File: src/rtl/pa_iu_addr_seq.sv
`default_nettype none
// ============================================================================
// Module   : pa_iu_addr_seq
// Brief    : Sequential IU address generator. Issues per-beat LSU addresses
//            and then a one-cycle base-writeback result.
// Revision : 1.0 - initial release
// ============================================================================
module pa_iu_addr_seq #(
   parameter int ADDR_WIDTH = 32,
   parameter int MAX_BEATS  = 16,
   parameter int STRIDE     = 4,
   parameter int CNT_W      = $clog2(MAX_BEATS + 1)
) (
   input  logic                  forever_cpuclk,
   input  logic                  cpurst,
   input  logic                  idu_ag_req_vld,
   output logic                  ag_idu_req_rdy,
   input  logic [ADDR_WIDTH-1:0] idu_ag_base,
   input  logic [ADDR_WIDTH-1:0] idu_ag_imm,
   input  logic                  idu_ag_use_pc,
   input  logic [ADDR_WIDTH-1:0] idu_ag_pc,
   input  logic [CNT_W-1:0]      idu_ag_cnt,
   input  logic                  idu_ag_dec,
   output logic                  ag_lsu_addr_vld,
   input  logic                  lsu_ag_addr_rdy,
   output logic [ADDR_WIDTH-1:0] ag_lsu_addr,
   output logic [CNT_W-1:0]      ag_lsu_beat_idx,
   output logic                  ag_lsu_last,
   output logic                  ag_wb_vld,
   output logic [ADDR_WIDTH-1:0] ag_wb_data,
   output logic [ADDR_WIDTH-1:0] ag_bju_pc,
   input  logic                  rtu_ag_flush,
   output logic                  ag_busy
);

   localparam logic [ADDR_WIDTH-1:0] c_stride = ADDR_WIDTH'(STRIDE);

   typedef enum logic [1:0] {
      ST_IDLE  = 2'd0,
      ST_ISSUE = 2'd1,
      ST_WB    = 2'd2
   } state_t;

   state_t                  r_state;
   state_t                  w_state_nxt;
   logic [ADDR_WIDTH-1:0]   r_cur_addr;
   logic [CNT_W-1:0]        r_idx;
   logic [CNT_W-1:0]        r_cnt;
   logic                    r_dec;
   logic [ADDR_WIDTH-1:0]   r_wb_data;
   logic [ADDR_WIDTH-1:0]   w_start;
   logic [ADDR_WIDTH-1:0]   w_next_addr;
   logic                    w_issue;
   logic                    w_last;

   // PC-relative targets are halfword aligned, so PC bit 0 never contributes.
   assign w_start     = (idu_ag_use_pc ? (idu_ag_pc & ~ADDR_WIDTH'(1)) : idu_ag_base) + idu_ag_imm;
   assign w_next_addr = r_dec ? (r_cur_addr - c_stride) : (r_cur_addr + c_stride);
   assign w_issue     = (r_state == ST_ISSUE);
   assign w_last      = w_issue && (r_idx == (r_cnt - CNT_W'(1)));

   assign ag_idu_req_rdy  = (r_state == ST_IDLE);
   assign ag_busy         = (r_state != ST_IDLE);
   assign ag_lsu_addr_vld = w_issue;
   assign ag_lsu_addr     = r_cur_addr;
   assign ag_lsu_beat_idx = r_idx;
   assign ag_lsu_last     = w_last;
   assign ag_wb_vld       = (r_state == ST_WB);
   assign ag_wb_data      = r_wb_data;
   assign ag_bju_pc       = {r_wb_data[ADDR_WIDTH-1:1], 1'b0};

   always_ff @(posedge forever_cpuclk) begin
      if (cpurst) begin
         r_state <= ST_IDLE;
      end else begin
         r_state <= w_state_nxt;
      end
   end

   always_comb begin
      w_state_nxt = r_state;
      if (rtu_ag_flush) begin
         w_state_nxt = ST_IDLE;
      end else begin
         case (r_state)
            ST_IDLE: begin
               if (idu_ag_req_vld) begin
                  w_state_nxt = (idu_ag_cnt == '0) ? ST_WB : ST_ISSUE;
               end
            end
            ST_ISSUE: begin
               if (lsu_ag_addr_rdy && w_last) begin
                  w_state_nxt = ST_WB;
               end
            end
            ST_WB:   w_state_nxt = ST_IDLE;
            default: w_state_nxt = ST_IDLE;
         endcase
      end
   end

   always_ff @(posedge forever_cpuclk) begin
      if (cpurst) begin
         r_cur_addr <= '0;
         r_idx      <= '0;
         r_cnt      <= '0;
         r_dec      <= 1'b0;
         r_wb_data  <= '0;
      end else if (!rtu_ag_flush) begin
         case (r_state)
            ST_IDLE: begin
               if (idu_ag_req_vld) begin
                  if (idu_ag_cnt == '0) begin
                     r_wb_data <= w_start;
                  end else begin
                     r_cur_addr <= w_start;
                     r_idx      <= '0;
                     r_cnt      <= idu_ag_cnt;
                     r_dec      <= idu_ag_dec;
                  end
               end
            end
            ST_ISSUE: begin
               if (lsu_ag_addr_rdy) begin
                  r_cur_addr <= w_next_addr;
                  r_idx      <= r_idx + CNT_W'(1);
                  // The post-increment address is the base-writeback value.
                  if (w_last) begin
                     r_wb_data <= w_next_addr;
                  end
               end
            end
            default: ;
         endcase
      end
   end

endmodule
`default_nettype wire

File: config.mk
export PLATFORM = ihp-sg13g2
export DESIGN_NAME = pa_iu_addr_seq
export DESIGN_NICKNAME = d
export VERILOG_FILES = /design/src/rtl/pa_iu_addr_seq.sv
export SDC_FILE = /design/constraint.sdc
export NUM_CORES = 1
export LEC_CHECK = 0
export BUFFER_PORTS_ARGS = -buffer_cell sg13g2_buf_1
export CORE_MARGIN = 20
export CORE_UTILIZATION = 51
export DETAILED_ROUTE_END_ITERATION = 10
export PLACE_DENSITY = 0.86
export REMOVE_ABC_BUFFERS = 1
export SLEW_MARGIN = 25
export SYNTH_ARGS = -nofsm -noshare
export SYNTH_HDL_FRONTEND = slang
export SYNTH_SLANG_ARGS = --single-unit
File: constraint.sdc
create_clock -name forever_cpuclk -period 1.9 [get_ports forever_cpuclk]
set_input_delay 0.095 -clock forever_cpuclk [delete_from_list [all_inputs] [get_ports forever_cpuclk]]
set_output_delay 0.095 -clock forever_cpuclk [all_outputs]
set_load 0.01 [all_outputs]
Word-level counts from Yosys, hierarchy flattened. Cells that the tools add are included.

$add $sub $neg: 5. $mul: 0. Div/mod/pow operators: 0. $lt $le $gt $ge: 0. Equal/unequal tests: 9. Shift operators: 0. Multiplexer cells: 19. Bitwise logic cells: 2. Reductions and logical operators: 11.

Operators with widths (count): $mux W32 (9); $pmux W32 S2 (2); $add A32 B3 Y32 const B (1); $add A32 B32 Y32 (1); $sub A32 B3 Y32 const B (1); $mux W5 (3); $pmux W5 S2 (1); $mux W2 (3); $ne A2 B1 Y1 const B (3); $ne A2 B2 Y1 const B (3); $reduce_and A6 Y1 (1); $add A5 B1 Y5 const B (1); $eq A5 B5 Y1 (1); $logic_not A5 Y1 (1); $reduce_and A5 Y1 (1); $sub A5 B1 Y5 const B (1); $pmux W2 S2 (1); $reduce_and A4 Y1 (1); $reduce_bool A2 Y1 (2); $eq A2 B1 Y1 const B (1); $eq A2 B2 Y1 const B (1); $logic_and A1 B1 Y1 (2); $logic_not A2 Y1 (1); $not A1 Y1 (2); 2 further kinds (2).

Bits in registers: 77. Bits in latches: 0. RAM bits: 0. Bits in read-only memories: 0. Input bits: 108. Output and inout port bits: 106. Word-level logic and storage cells: 52. Memories kept: 0.

Depth between registers and ports, before layout. Gate-level depths: netlist of the first run.

Depth after elaboration: 6. Depth in mapped cells: 19. Mapped depth without buffers: 14.

Worst setup path before layout of the first run. No wires, ideal clock.

Path kind: input-to-reg. Start: input idu_ag_use_pc. End: register r_cur_addr[17], in the netlist ag_lsu_addr[17]. Library setup time: 0.124 ns. Data arrival time: 1.947 ns. Required time: 1.776 ns. Slack: -0.171 ns. Stages: 18. Buffers on the path: 4. Cell sequence: buf_8 -> buf_16 -> mux2_1 -> a22oi_1 -> a21oi_2 -> o21ai_1 -> and4_1 -> a22oi_1 -> buf_4 -> o21ai_1 -> buf_4 -> a21oi_2 -> nor3_1 -> o21ai_1 -> o21ai_1 -> and4_1 -> o21ai_1 -> a21oi_1.

Word-level cells in the longest chain between the ends: 5.

Ends and longest elaborated chain: start: declaration (line 20) `input logic idu_ag_use_pc,`; $mux W32 (line 57) `assign w_start = (idu_ag_use_pc ? (idu_ag_pc & ~ADDR_WIDTH'(1)) : idu_ag_base) + idu_ag_imm;`; $add A32 B32 Y32 (line 57); $mux W32 (line 113) `if (idu_ag_cnt == '0) begin`; $mux W32 (line 112) `if (idu_ag_req_vld) begin`; $pmux W32 S2 (line 110) `case (r_state)`; end signal: assignment (line 116) `r_cur_addr <= w_start;`; end signal: assignment (line 125) `r_cur_addr <= w_next_addr;`; end: declaration (line 46) `logic [ADDR_WIDTH-1:0] r_cur_addr;`.

Every way passes these cells. The select of a mux whose other input is x is not followed. A chain may end at the register's enable or synchronous reset.

Final worst setup path of the first run.
Start: register r_cur_addr[4], in the netlist ag_lsu_addr[4]. End: register r_cur_addr[31], in the netlist ag_lsu_addr[31].

Word-level cells in the longest chain between the ends: 4. Elaborated cells between the ends (all ways): 5. Classes of those cells: add/sub (2); mux (3).

Ends and longest elaborated chain: $add A32 B3 Y32 / $sub A32 B3 Y32 (equally long branches) (line 58) `assign w_next_addr = r_dec ? (r_cur_addr - c_stride) : (r_cur_addr + c_stride);`; $mux W32 (*) (line 58); $mux W32 (*) (line 124) `if (lsu_ag_addr_rdy) begin`; $pmux W32 S2 (*) (line 110).

Mark *: on every way between the ends. The rest lies on a longest branch, timed or not. The select of a mux whose other input is x is not followed.

==> metrics, run 1 <==
total gr overflow=0; die area=40,300 µm²; Commonest cells post-synth=nor2_1, nand2_1, o21ai_1, buf_1, a21oi_1; core area=about 25,000 µm²; pwr/cell area=311 nW/µm²; Hold Slack=0.0212 ns; Worst Setup Path Type=flop to flop; yosys warns=1; H-tree depth=4; Die Width=~200 µm; Synth Instances=between 1,000 and 1,500; Leakage Power=between 500 and 600 nW; first-pass GRT wire length=53.8 mm; clock sink count=77; fmax=slightly above 0.4 GHz; Initial Util=between 50% and 60%; Final nets=about 1,600; DR iter-0 viols=roughly 630; chip height=201 µm; Tap Count=0; worst path required time=between 2 and 2.5 ns; top layer in use=Metal5; pin count of the biggest net entering global routing=17; WL final=about 36 mm; dpl hpwl=around 27 mm; placer congestion estimate=~0.58; total global-route track usage=a little under an eighth; average cell area after synthesis=around 13 µm²; post-layout util=a little under three quarters; pins over their fanout limit=1; PortBufs=roughly 210; Vias per Instance=slightly below 6; Avg WL per Cell=24.0 µm; type of the tightest min-delay check=primary input to flop; Metal3 WL=between 15 and 20 mm; Fin. Hold Viols=0; ys flop type=dfrbpq_1; DRC violations left=0; Clk Tree Root Cell=buf_8; Clock Latency Late Sink=about 0.3 ns; Metal4 WL=3.08 mm; Worst slew margin=between 80 and 90%; status=finished with violations; CTS tree=done; share of layout cells above drive strength 1=between 10% and 20%; vias in the first global route=roughly 8,300; Ports=roughly 210; Slew @ Worst Pin=approximately 0.37 ns; CP Capture Type=flop; Antenna diodes=0; worst reg2reg endpoint=ag_lsu_addr[31]$_SDFFE_PP0P_; Final Power=roughly 0.0055 W; max-cap violations=0; RSZ-0062 raised after global routing=yes; CTS Buf Count=17; Final min period=between 2 and 2.5 ns; first-pass iteration count of the detailed router=4; Synth area leader=dfrbpq_1; DR vias=around 9,000; endpoints failing setup=35; worst path arrival time=about 2.6 ns; Post-DRT Antenna Nets=0; Worst setup endpoint=ag_lsu_addr[31]$_SDFFE_PP0P_; Post-Synthesis Cell Area=13,200 µm²; R2R depth=19; Fin Clk Skew=between 0.004 and 0.005 ns; failing checks=fanout limit, setup timing; crit path launch type=flop; CP startpoint=ag_lsu_addr[4]$_SDFFE_PP0P_; Seq cells post-synth=slightly below 80; Final period util=127%; PnR worst setup slack=-0.512 ns; top-area cell type share of the netlist area=around 29%; top cells by area, synth=dfrbpq_1, xnor2_1, nor2_1; area grow syn2layout=34.7%; most common cell in the netlist=nor2_1; max-slew violations=0; maximum root-to-sink buffer count=2; worst flop-to-flop path startpoint=ag_lsu_addr[4]$_SDFFE_PP0P_; Unique masters post-synth=43; VDD IR max=approximately 0.0052 V; Seq/Total Area, Yosys=between 20% and 30%; setup_tns=-8.37 ns; Metal2 Routed Length=18.2 mm; cell row count=41; initial antenna violation count=0; critical path peak fanout=4; CTS clk-pin slew, worst paths=0.03 ns; Worst R2R Setup Slack=-0.51 ns
-- stage by stage --
stage | std cells | cell area, µm² | setup WS, ns
6_report | 1516 | 17800 | -0.512
5_1_grt | 1516 | 17800 | -0.615
4_1_cts | 1511 | 17500 | -0.212
3_5_place_dp | 1448 | 16000 | -0.519
3_3_place_gp | 1448 | 16000 | -0.435
2_1_floorplan | 1001 | 12600 | -0.711
-- worst max-delay path: stages (launching register included) --
cell	delay [ns]
dfrbpq_2	0.21
and4_1	0.16
o21ai_1	0.10
buf_1	0.09
o21ai_1	0.13
a22oi_1	0.15
o21ai_1	0.15
buf_1	0.10
nand3_1	0.14
buf_1	0.11
buf_1	0.07
nor3_2	0.10
buf_1	0.13
or2_1	0.11
nand2b_1	0.08
a21oi_2	0.09
xor2_1	0.09
nand2_2	0.06
nand2_1	0.07
a221oi_1	0.14
-- timing repair --
action / 4_1_cts / 5_1_grt
resized for setup: 47 / 55
pin swaps: 66 / 80
hold buffers: 6 / 0
hold endpoints to repair: 5 / 0
setup buffers: 50 / 32
setup endpoints to repair: 34 / 54
-- worst min-delay path by stage --
stage             startpoint                          end  slack (ns)  depth (start not counted)
2_1_floorplan         cpurst  ag_lsu_addr[0]$_SDFFE_PP0P_        0.15                          1
3_3_place_gp   idu_ag_cnt[3]        r_cnt[3]$_SDFFE_PP0P_        0.28                          3
3_5_place_dp   idu_ag_cnt[4]        r_cnt[4]$_SDFFE_PP0P_        0.28                          3
4_1_cts        idu_ag_cnt[2]        r_cnt[2]$_SDFFE_PP0P_       0.006                          3
5_1_grt        idu_ag_cnt[1]        r_cnt[1]$_SDFFE_PP0P_       0.003                          3
6_report       idu_ag_cnt[1]        r_cnt[1]$_SDFFE_PP0P_        0.02                          3
-- layer usage --
layer / vias up / global-route usage [%]
Metal1: 4395 / -
Metal2: 3909 / 29.2
Metal3: 501 / 17.2
Metal4: 17 / 0.620
Metal5: - / 0
-- state kept, by name (all words and copies together), names as in the netlist --
name             count
ag_lsu_addr         32
ag_lsu_beat_idx      5
ag_wb_data          32
r_cnt                5
r_dec                1
r_state              2
-- power breakdown --
group / internal [W] / total (W) / switching [W]
registers: 0.00228 / 0.00234 / 0.0000561
clock network: 0.00126 / 0.00183 / 0.000567
logic: 0.000607 / 0.00136 / 0.000752
total: 0.00415 / 0.00553 / 0.00137
-- cell usage in the layout, fill, tap and decap left out, types with 23 or more instances in the layout --
cell type,n
inv_1,34
tiehi,77
mux2_1,29
xnor2_1,76
dfrbpq_1,74
nand2b_1,23
buf_1,439
buf_2,29
nor2_1,120
o21ai_1,92
nand2_1,118
a21oi_1,68
nand3_1,26
nor3_1,40
-- cell families after synthesis --
family	after synthesis	synth area share (%)
simple gates	460	29.3
compound gates	219	16.1
buf+inv	149	10.0
xor+xnor	96	10.6
flops	77	28.6
mux	38	5.32
other cells	2	0.110
-- area by class of cell --
class / instances / area (µm²)
clock buffers: 17 / 749
clock inverters: 3 / 16.3
fillers: 1174 / 7070
inverters: 33 / 187
multi-input cells: 813 / 8380
flip-flops and latches: 77 / 3780
tie cells: 78 / 566
repair buffers: 495 / 4100
(Power assumes the default switching activity.)
==> run 2: changes to the inputs <==
--- a/config.mk
+++ b/config.mk
@@ -5,11 +5,13 @@
 export SDC_FILE = /design/constraint.sdc
 export NUM_CORES = 1
 export LEC_CHECK = 0
+export ABC_CLOCK_PERIOD_IN_PS = 1900
 export BUFFER_PORTS_ARGS = -buffer_cell sg13g2_buf_1
 export CORE_MARGIN = 20
 export CORE_UTILIZATION = 51
 export DETAILED_ROUTE_END_ITERATION = 10
 export PLACE_DENSITY = 0.86
+export RECOVER_POWER = 100
 export REMOVE_ABC_BUFFERS = 1
 export SLEW_MARGIN = 25
 export SYNTH_ARGS = -nofsm -noshare
==> run 2 against run 1 <==
Against the previous run: the run still ends with fanout limit, setup timing unresolved; sequential share of layout area hardly changed; die area stayed put; register-to-register slack hardly changed; count of clock-buffer cells in the layout stayed put; clock power about the same; via count unchanged; sequential power is essentially flat; wire length is essentially flat; combinational power about the same; worst hold slack improved by 0.00086 ns; critical path depth unchanged; sequential cell count stayed put; critical endpoint unchanged; largest cell class unchanged; largest power group unchanged.
==> metrics, run 2 (same netlist as run 1, synthesis figures left out) <==
status=finished with violations; failing checks=fanout limit, setup timing; most used cell along the critical path=buf_1; cell row count=41 (unchanged); Worst slew margin=85.0% (-0.43 points); first-pass iteration count of the detailed router=5 (+1); Slew @ Worst Pin=0.377 ns (+0.0107 ns); Die Width=201 µm (unchanged); Vias per Instance=5.82 (unchanged); total gr overflow=0 (unchanged); PortBufs=211 (unchanged); CP startpoint=ag_lsu_addr[5]$_SDFFE_PP0P_; core area=24,800 µm² (unchanged); max-slew violations=0 (unchanged); pins over their fanout limit=1 (unchanged); total global-route track usage=11.4% (unchanged); pwr/cell area=311 nW/µm² (+0.10%); post-layout util=71.5% (-0.080 points); max-cap violations=0 (unchanged); share of layout cells above drive strength 1=9.76% (-0.40 points); Final min period=2.42 ns (+0.0130 ns); Seq pwr share=42.3% (about the same); fmax=0.412 GHz (-0.54%); first-pass GRT wire length=53.8 mm (unchanged); most common cell after layout, fill and taps aside=buf_1; worst flop-to-flop path startpoint=ag_lsu_addr[5]$_SDFFE_PP0P_; critical path peak fanout=4 (unchanged); WL final=36.4 mm (about the same); Ports=214 (unchanged); CTS tree=done; Switch Pwr=0.00138 W (+0.12%); Worst Setup Path Type=flop to flop; placer congestion estimate=0.582 (unchanged); pin count of the biggest net entering global routing=17 (unchanged); type of the tightest min-delay check=primary input to flop; CP Capture Type=flop; Clk network pwr share=33.2% (about the same); Initial Util=53.1% (unchanged); Filler Cells Inserted=1,175 (+0.085%); Antenna diodes=0 (unchanged); DR iter-0 viols=652 (+3.3%); Fin Clk Skew=0.00426 ns (+0.000149 ns); slowest CP cell=dfrbpq_2; RSZ-0062 raised after global routing=yes; CTS Buf Count=17 (unchanged); VDD IR max=0.00522 V (about the same); worst path required time=2.05 ns (about the same); final cell count without fillers=1,516 (unchanged); H-tree depth=4 (unchanged); Avg WL per Cell=24.0 µm (about the same); Pint=0.00415 W (about the same); hold wc startpoint=idu_ag_cnt[2]; initial antenna violation count=0 (unchanged); design area=17,800 µm² (-0.11%); Clk Tree Root Cell=buf_8; clock sink count=77 (unchanged); area grow syn2layout=34.6%; Fin. Hold Viols=0 (unchanged); vias in the first global route=8,254 (unchanged); Leakage Power=564 nW (+0.13%); # placed instances=1,448 (unchanged); Post-DRT Antenna Nets=0 (unchanged); DR vias=8,822 (unchanged); Place WS=-0.519 ns (unchanged); maximum root-to-sink buffer count=2 (unchanged); endpoints failing setup=35 (unchanged); Hold Slack=0.0220 ns (+0.000861 ns); chip height=201 µm (unchanged); Tap Count=0 (unchanged); worst path arrival time=2.58 ns (+0.02 ns); sw frac=24.9% (+0.032 points); Logic pwr share=24.5% (about the same); Final nets=1,623 (unchanged); placed cell area=16,000 µm² (unchanged); commonest non-fill, non-tap cells in the layout=buf_1, nor2_1, nand2_1; dpl hpwl=27.4 mm (unchanged); die area=40,300 µm² (unchanged); Cell Chain, Critical Path=and4_1, o21ai_1, buf_1, o21ai_1, a22oi_1, o21ai_1, buf_1, nand3_1, buf_1, buf_1, nor3_2, buf_1, or2_1, nand2b_1, a21oi_2, xor2_1, nand2_2, nand2_1, a221oi_1; DRC violations left=0 (unchanged); crit path launch type=flop; PnR worst setup slack=-0.525 ns (-0.0130 ns); Clock Latency Late Sink=0.30 ns (about the same); Crit path largest cell delay=0.20 ns (about the same); Final period util=128% (+0.68 points); CTS clk-pin slew, worst paths=0.03 ns (about the same)
==> run 2: cell types whose count changed in the layout (fill, tap and decap cells not counted) <==
cell | before | now
nand2_1 | 118 | 120
nand2_2 | 17 | 15
and3_1 | 3 | 4
and3_2 | 2 | 1
buf_1 | 439 | 440
buf_2 | 29 | 28
nor2_1 | 120 | 121
nor2_2 | 12 | 11
nor3_1 | 40 | 41
nor3_2 | 13 | 12
==> run 2: final timing paths <==
| path | to | slack (ns) | cells after the start |
|---|---|---|---|
| hold / removal | r_cnt[2]$_SDFFE_PP0P_ | 0.02 | 3 |
| setup reg to reg | ag_lsu_addr[31]$_SDFFE_PP0P_ | -0.52 | 19 |
| hold reg to reg | ag_wb_data[31]$_SDFFE_PP0P_ | 0.30 | 2 |
| setup / recovery | ag_lsu_addr[31]$_SDFFE_PP0P_ | -0.52 | 19 |
==> run 2: final cells by class <==
type | count | area [µm²] | share of cell area, %
timing repair buffer | 495 | 4100 | 23.1
multi-input combinational | 813 | 8360 | 47.1
sequential | 77 | 3780 | 21.3
inverter | 33 | 187 | 1.05
tie | 78 | 566 | 3.19
clock buffer | 17 | 749 | 4.22
clock inverter | 3 | 16.3 | 0.0920
==> run 2: repair_timing <==
item                                   4_1_cts  5_1_grt
setup endpoints to repair                   34       54
hold buffers                                 6        0
setup buffers                               50       32
resized for setup                           47       55
pin swaps                                   66       80
endpoints found under the hold margin        5        0
==> run 2: critical path, delay by kind of cell (launching register included) <==
family / cells / cell delay (ns)
simple gates: 7 / 0.72
compound gates: 6 / 0.76
xor+xnor: 1 / 0.09
buf+inv: 5 / 0.50
flops: 1 / 0.20
==> run 2: stage by stage <==
step                      power [W]  TNS [ns]
after global routing        0.00573    -13.98
after detailed placement    0.00355    -16.81
after CTS                   0.00544     -3.58
final                       0.00553     -8.47
after floorplan             0.00307    -24.12
after global placement      0.00351    -13.25
==> run 2: power by group through the flow <==
stage / Sequential, W / Combinational, W / Clock [W]
global placement: 0.00235 / 0.00116 / 0
CTS: 0.00234 / 0.00127 / 0.00184
global route: 0.00234 / 0.00148 / 0.00190
finish: 0.00234 / 0.00136 / 0.00183
detailed placement: 0.00235 / 0.00120 / 0
floorplan: 0.00237 / 0.000699 / 0
==> run 2: per-layer routing <==
metal   routed length, µm  GRT usage [%]  vias up
Metal5                108              0        -
Metal4               3140          0.620       14
Metal3              15000           17.2      526
Metal2              18100           29.2     3888
Metal1                  -              -     4394
==> run 3: changes to the inputs <==
--- a/config.mk
+++ b/config.mk
@@ -10,10 +10,10 @@
 export CORE_MARGIN = 20
 export CORE_UTILIZATION = 51
 export DETAILED_ROUTE_END_ITERATION = 10
-export PLACE_DENSITY = 0.86
+export HOLD_SLACK_MARGIN = 0.03
+export PLACE_DENSITY_LB_ADDON = 0.25
 export RECOVER_POWER = 100
 export REMOVE_ABC_BUFFERS = 1
-export SLEW_MARGIN = 25
 export SYNTH_ARGS = -nofsm -noshare
 export SYNTH_HDL_FRONTEND = slang
 export SYNTH_SLANG_ARGS = --single-unit
==> run 3 against run 2 <==
Against the previous run: the run still ends with fanout limit, setup timing unresolved; critical path depth down 3; combinational power about the same; clock skew up 0.0050 ns; wire length down 2.8%; count of clock-buffer cells in the layout unchanged; clock power about the same; fmax up 12%; register-to-register slack better by 0.25 ns; die area unchanged; via count down 3.6%.
==> metrics, run 3 (same netlist as run 1, synthesis figures left out) <==
type of the tightest min-delay check=primary input to flop; Vias per Instance=5.48 (-5.8%); total global-route track usage=11.5% (+0.088 points); cell row count=41 (unchanged); Post-DRT Antenna Nets=0 (unchanged); Final min period=2.17 ns (-0.252 ns); design area=18,000 µm² (+1.3%); Filler Cells Inserted=1,305 (+11%); first-pass GRT wire length=54.1 mm (+0.55%); CP Capture Type=flop; end point of the worst hold path=r_state[1]$_SDFFE_PP0P_; Worst R2R Setup Slack=-0.27 ns (+0.25 ns); clock sink count=77 (unchanged); fmax=0.460 GHz (+12%); Fin Clk Skew=0.00927 ns (+0.00500 ns); slowest CP cell=dfrbpq_2; R2R depth=16 (-3); Metal4 GRT Util=0.133% (-0.49 points); critical path peak fanout=3 (-1); CTS Buf Count=17 (unchanged); Cell Chain, Critical Path=buf_2, and3_1, o21ai_1, o21ai_1, a22oi_1, a22oi_1, nand2_2, o21ai_1, and3_1, o21ai_1, buf_2, mux2_1, xor2_1, o21ai_1, nor2_1, nor3_2; pin count of the biggest net entering global routing=17 (unchanged); worst path required time=2.06 ns (about the same); Clk Tree Root Cell=buf_8; setup_tns=-5.74 ns (+2.73 ns); family with the most delay on the worst path=compound AO/OA/AOI/OAI gates; Fin. Hold Viols=0 (unchanged); pins over their fanout limit=1 (unchanged); crit path launch type=flop; status=finished with violations; H-tree depth=4 (unchanged); WL final=35.4 mm (-2.8%); DRC violations left=0 (unchanged); Hold Slack=0.0611 ns (+0.0391 ns); GR Util Metal2=27.7% (-1.5 points); Worst Setup Path Type=flop to flop; Metal3 usage=19.0% (+1.9 points); share of layout cells above drive strength 1=9.86% (+0.096 points); Leakage Power=522 nW (-7.5%); total gr overflow=0 (unchanged); chip height=201 µm (unchanged); Final nets=1,659 (+2.2%); worst path arrival time=2.34 ns (-0.24 ns); PortBufs=211 (unchanged); Worst slew margin=85.0% (about the same); first-pass iteration count of the detailed router=4 (-1); dpl hpwl=28.2 mm (+2.7%); VDD IR max=0.0140 V (+170%); worst flop-to-flop path startpoint=ag_lsu_addr[4]$_SDFFE_PP0P_; Antenna diodes=0 (unchanged); Initial Util=53.1% (unchanged); placed cell area=16,200 µm² (+1.1%); core area=24,800 µm² (unchanged); maximum root-to-sink buffer count=2 (unchanged); placer congestion estimate=0.574 (-1.3%); CTS clk-pin slew, worst paths=0.03 ns (about the same); Tap Count=0 (unchanged); pwr/cell area=307 nW/µm² (-1.3%); Final Power=0.00553 W (about the same); max-slew violations=0 (unchanged); CTS tree=done; Final period util=114% (-13 points); gr busiest metal=Metal2; endpoints failing setup=33 (-5.7%); DR iter-0 viols=538 (-17%); initial antenna violation count=0 (unchanged); PnR worst setup slack=-0.273 ns (+0.252 ns); hold wc startpoint=rtu_ag_flush; failing checks=fanout limit, setup timing; Crit path largest cell delay=0.19 ns (about the same); most used cell along the critical path=o21ai_1; RSZ-0062 raised after global routing=yes; Hold Path Cell Cnt=3 (unchanged); max-cap violations=0 (unchanged); Slew @ Worst Pin=0.376 ns (-0.00152 ns); worst reg2reg endpoint=ag_lsu_addr[26]$_SDFFE_PP0P_; FF+latch area=3780 µm² (unchanged); most common cell after layout, fill and taps aside=buf_1; area grow syn2layout=36.3%; die area=40,300 µm² (unchanged); area occupied by multi-input gates=8360 µm² (unchanged); vias in the first global route=8,517 (+3.2%); Ports=214 (unchanged); Clock Latency Late Sink=0.30 ns (about the same); Die Width=201 µm (unchanged); DR vias=8,506 (-3.6%); WP buf/inv=2 (-3); commonest non-fill, non-tap cells in the layout=buf_1, nand2_1, nor2_1; Avg WL per Cell=22.8 µm (-5.0%)
run 3: cell count changes in the layout (fill, tap and decap cells not counted), moves of 2 or more:
cell,previous run,this run
buf_1,440,469
dlygate4sd3_1,6,8
buf_16,21,19
buf_2,28,35
a21oi_1,68,72
buf_4,6,4
buf_8,11,13
a21oi_2,21,17
run 3: repair_timing:
action                                  CTS  global route
endpoints found under the setup margin   35            57
gates resized for setup                  46            55
pin swaps                                72            68
setup buffers                            49            22
endpoints found under the hold margin     7             0
hold buffers                              8             0
run 3: per-layer routing:
layer   share of wire [%]  wire [µm]  vias up
Metal1                  -          -     4467
Metal4                4.2       1490        3
Metal2                 50      17700     3740
Metal3                 46      16200      296
Metal5              0.073         26        -
run 3: worst max path at each step:
stage                                      startpoint                      endpoint  cells past startpoint
final                     ag_lsu_addr[4]$_SDFFE_PP0P_  ag_lsu_addr[26]$_SDFFE_PP0P_                     16
after detailed placement                idu_ag_use_pc   ag_wb_data[31]$_SDFFE_PP0P_                     17
after CTS                 ag_lsu_addr[4]$_SDFFE_PP0P_   ag_wb_data[26]$_SDFFE_PP0P_                     16
after floorplan                    r_dec$_SDFFE_PP0P_  ag_lsu_addr[29]$_SDFFE_PP0P_                     13
after global routing      ag_lsu_addr[6]$_SDFFE_PP0P_   ag_wb_data[25]$_SDFFE_PP0P_                     15
after global placement                  idu_ag_use_pc   ag_wb_data[31]$_SDFFE_PP0P_                     18
run 3: area by class of cell:
type	instances	share of cell area (%)
tie cells	78	3.15
flip-flops and latches	77	21.0
multi-input cells	813	46.5
inverters	33	1.04
clock inverters	3	0.0908
repair buffers	531	24.1
clock buffers	17	4.17
run 3: power breakdown:
part | total (W) | switching, W | internal [W]
clock network | 0.00183 | 0.000563 | 0.00126
registers | 0.00233 | 0.0000493 | 0.00228
logic | 0.00137 | 0.000746 | 0.000623
total | 0.00553 | 0.00136 | 0.00417
run 3: worst register-to-register path, delay by kind of cell, from the launching register on:
family,cells,stage delay (ns)
AO/OA/AOI/OAI,7,0.90
AND/OR/NAND/NOR,5,0.51
flip-flops,1,0.19
buffers and inverters,2,0.19
XOR/XNOR,1,0.11
multiplexers,1,0.13
run 3: through the flow:
step	worst slack (ns)	cells	utilization [%]
floorplan	-0.711	1001	-
global placement	-0.489	1473	65.2
detailed placement	-0.580	1473	65.2
CTS	-0.200	1544	71.2
global route	-0.442	1552	72.4
finish	-0.273	1552	72.4
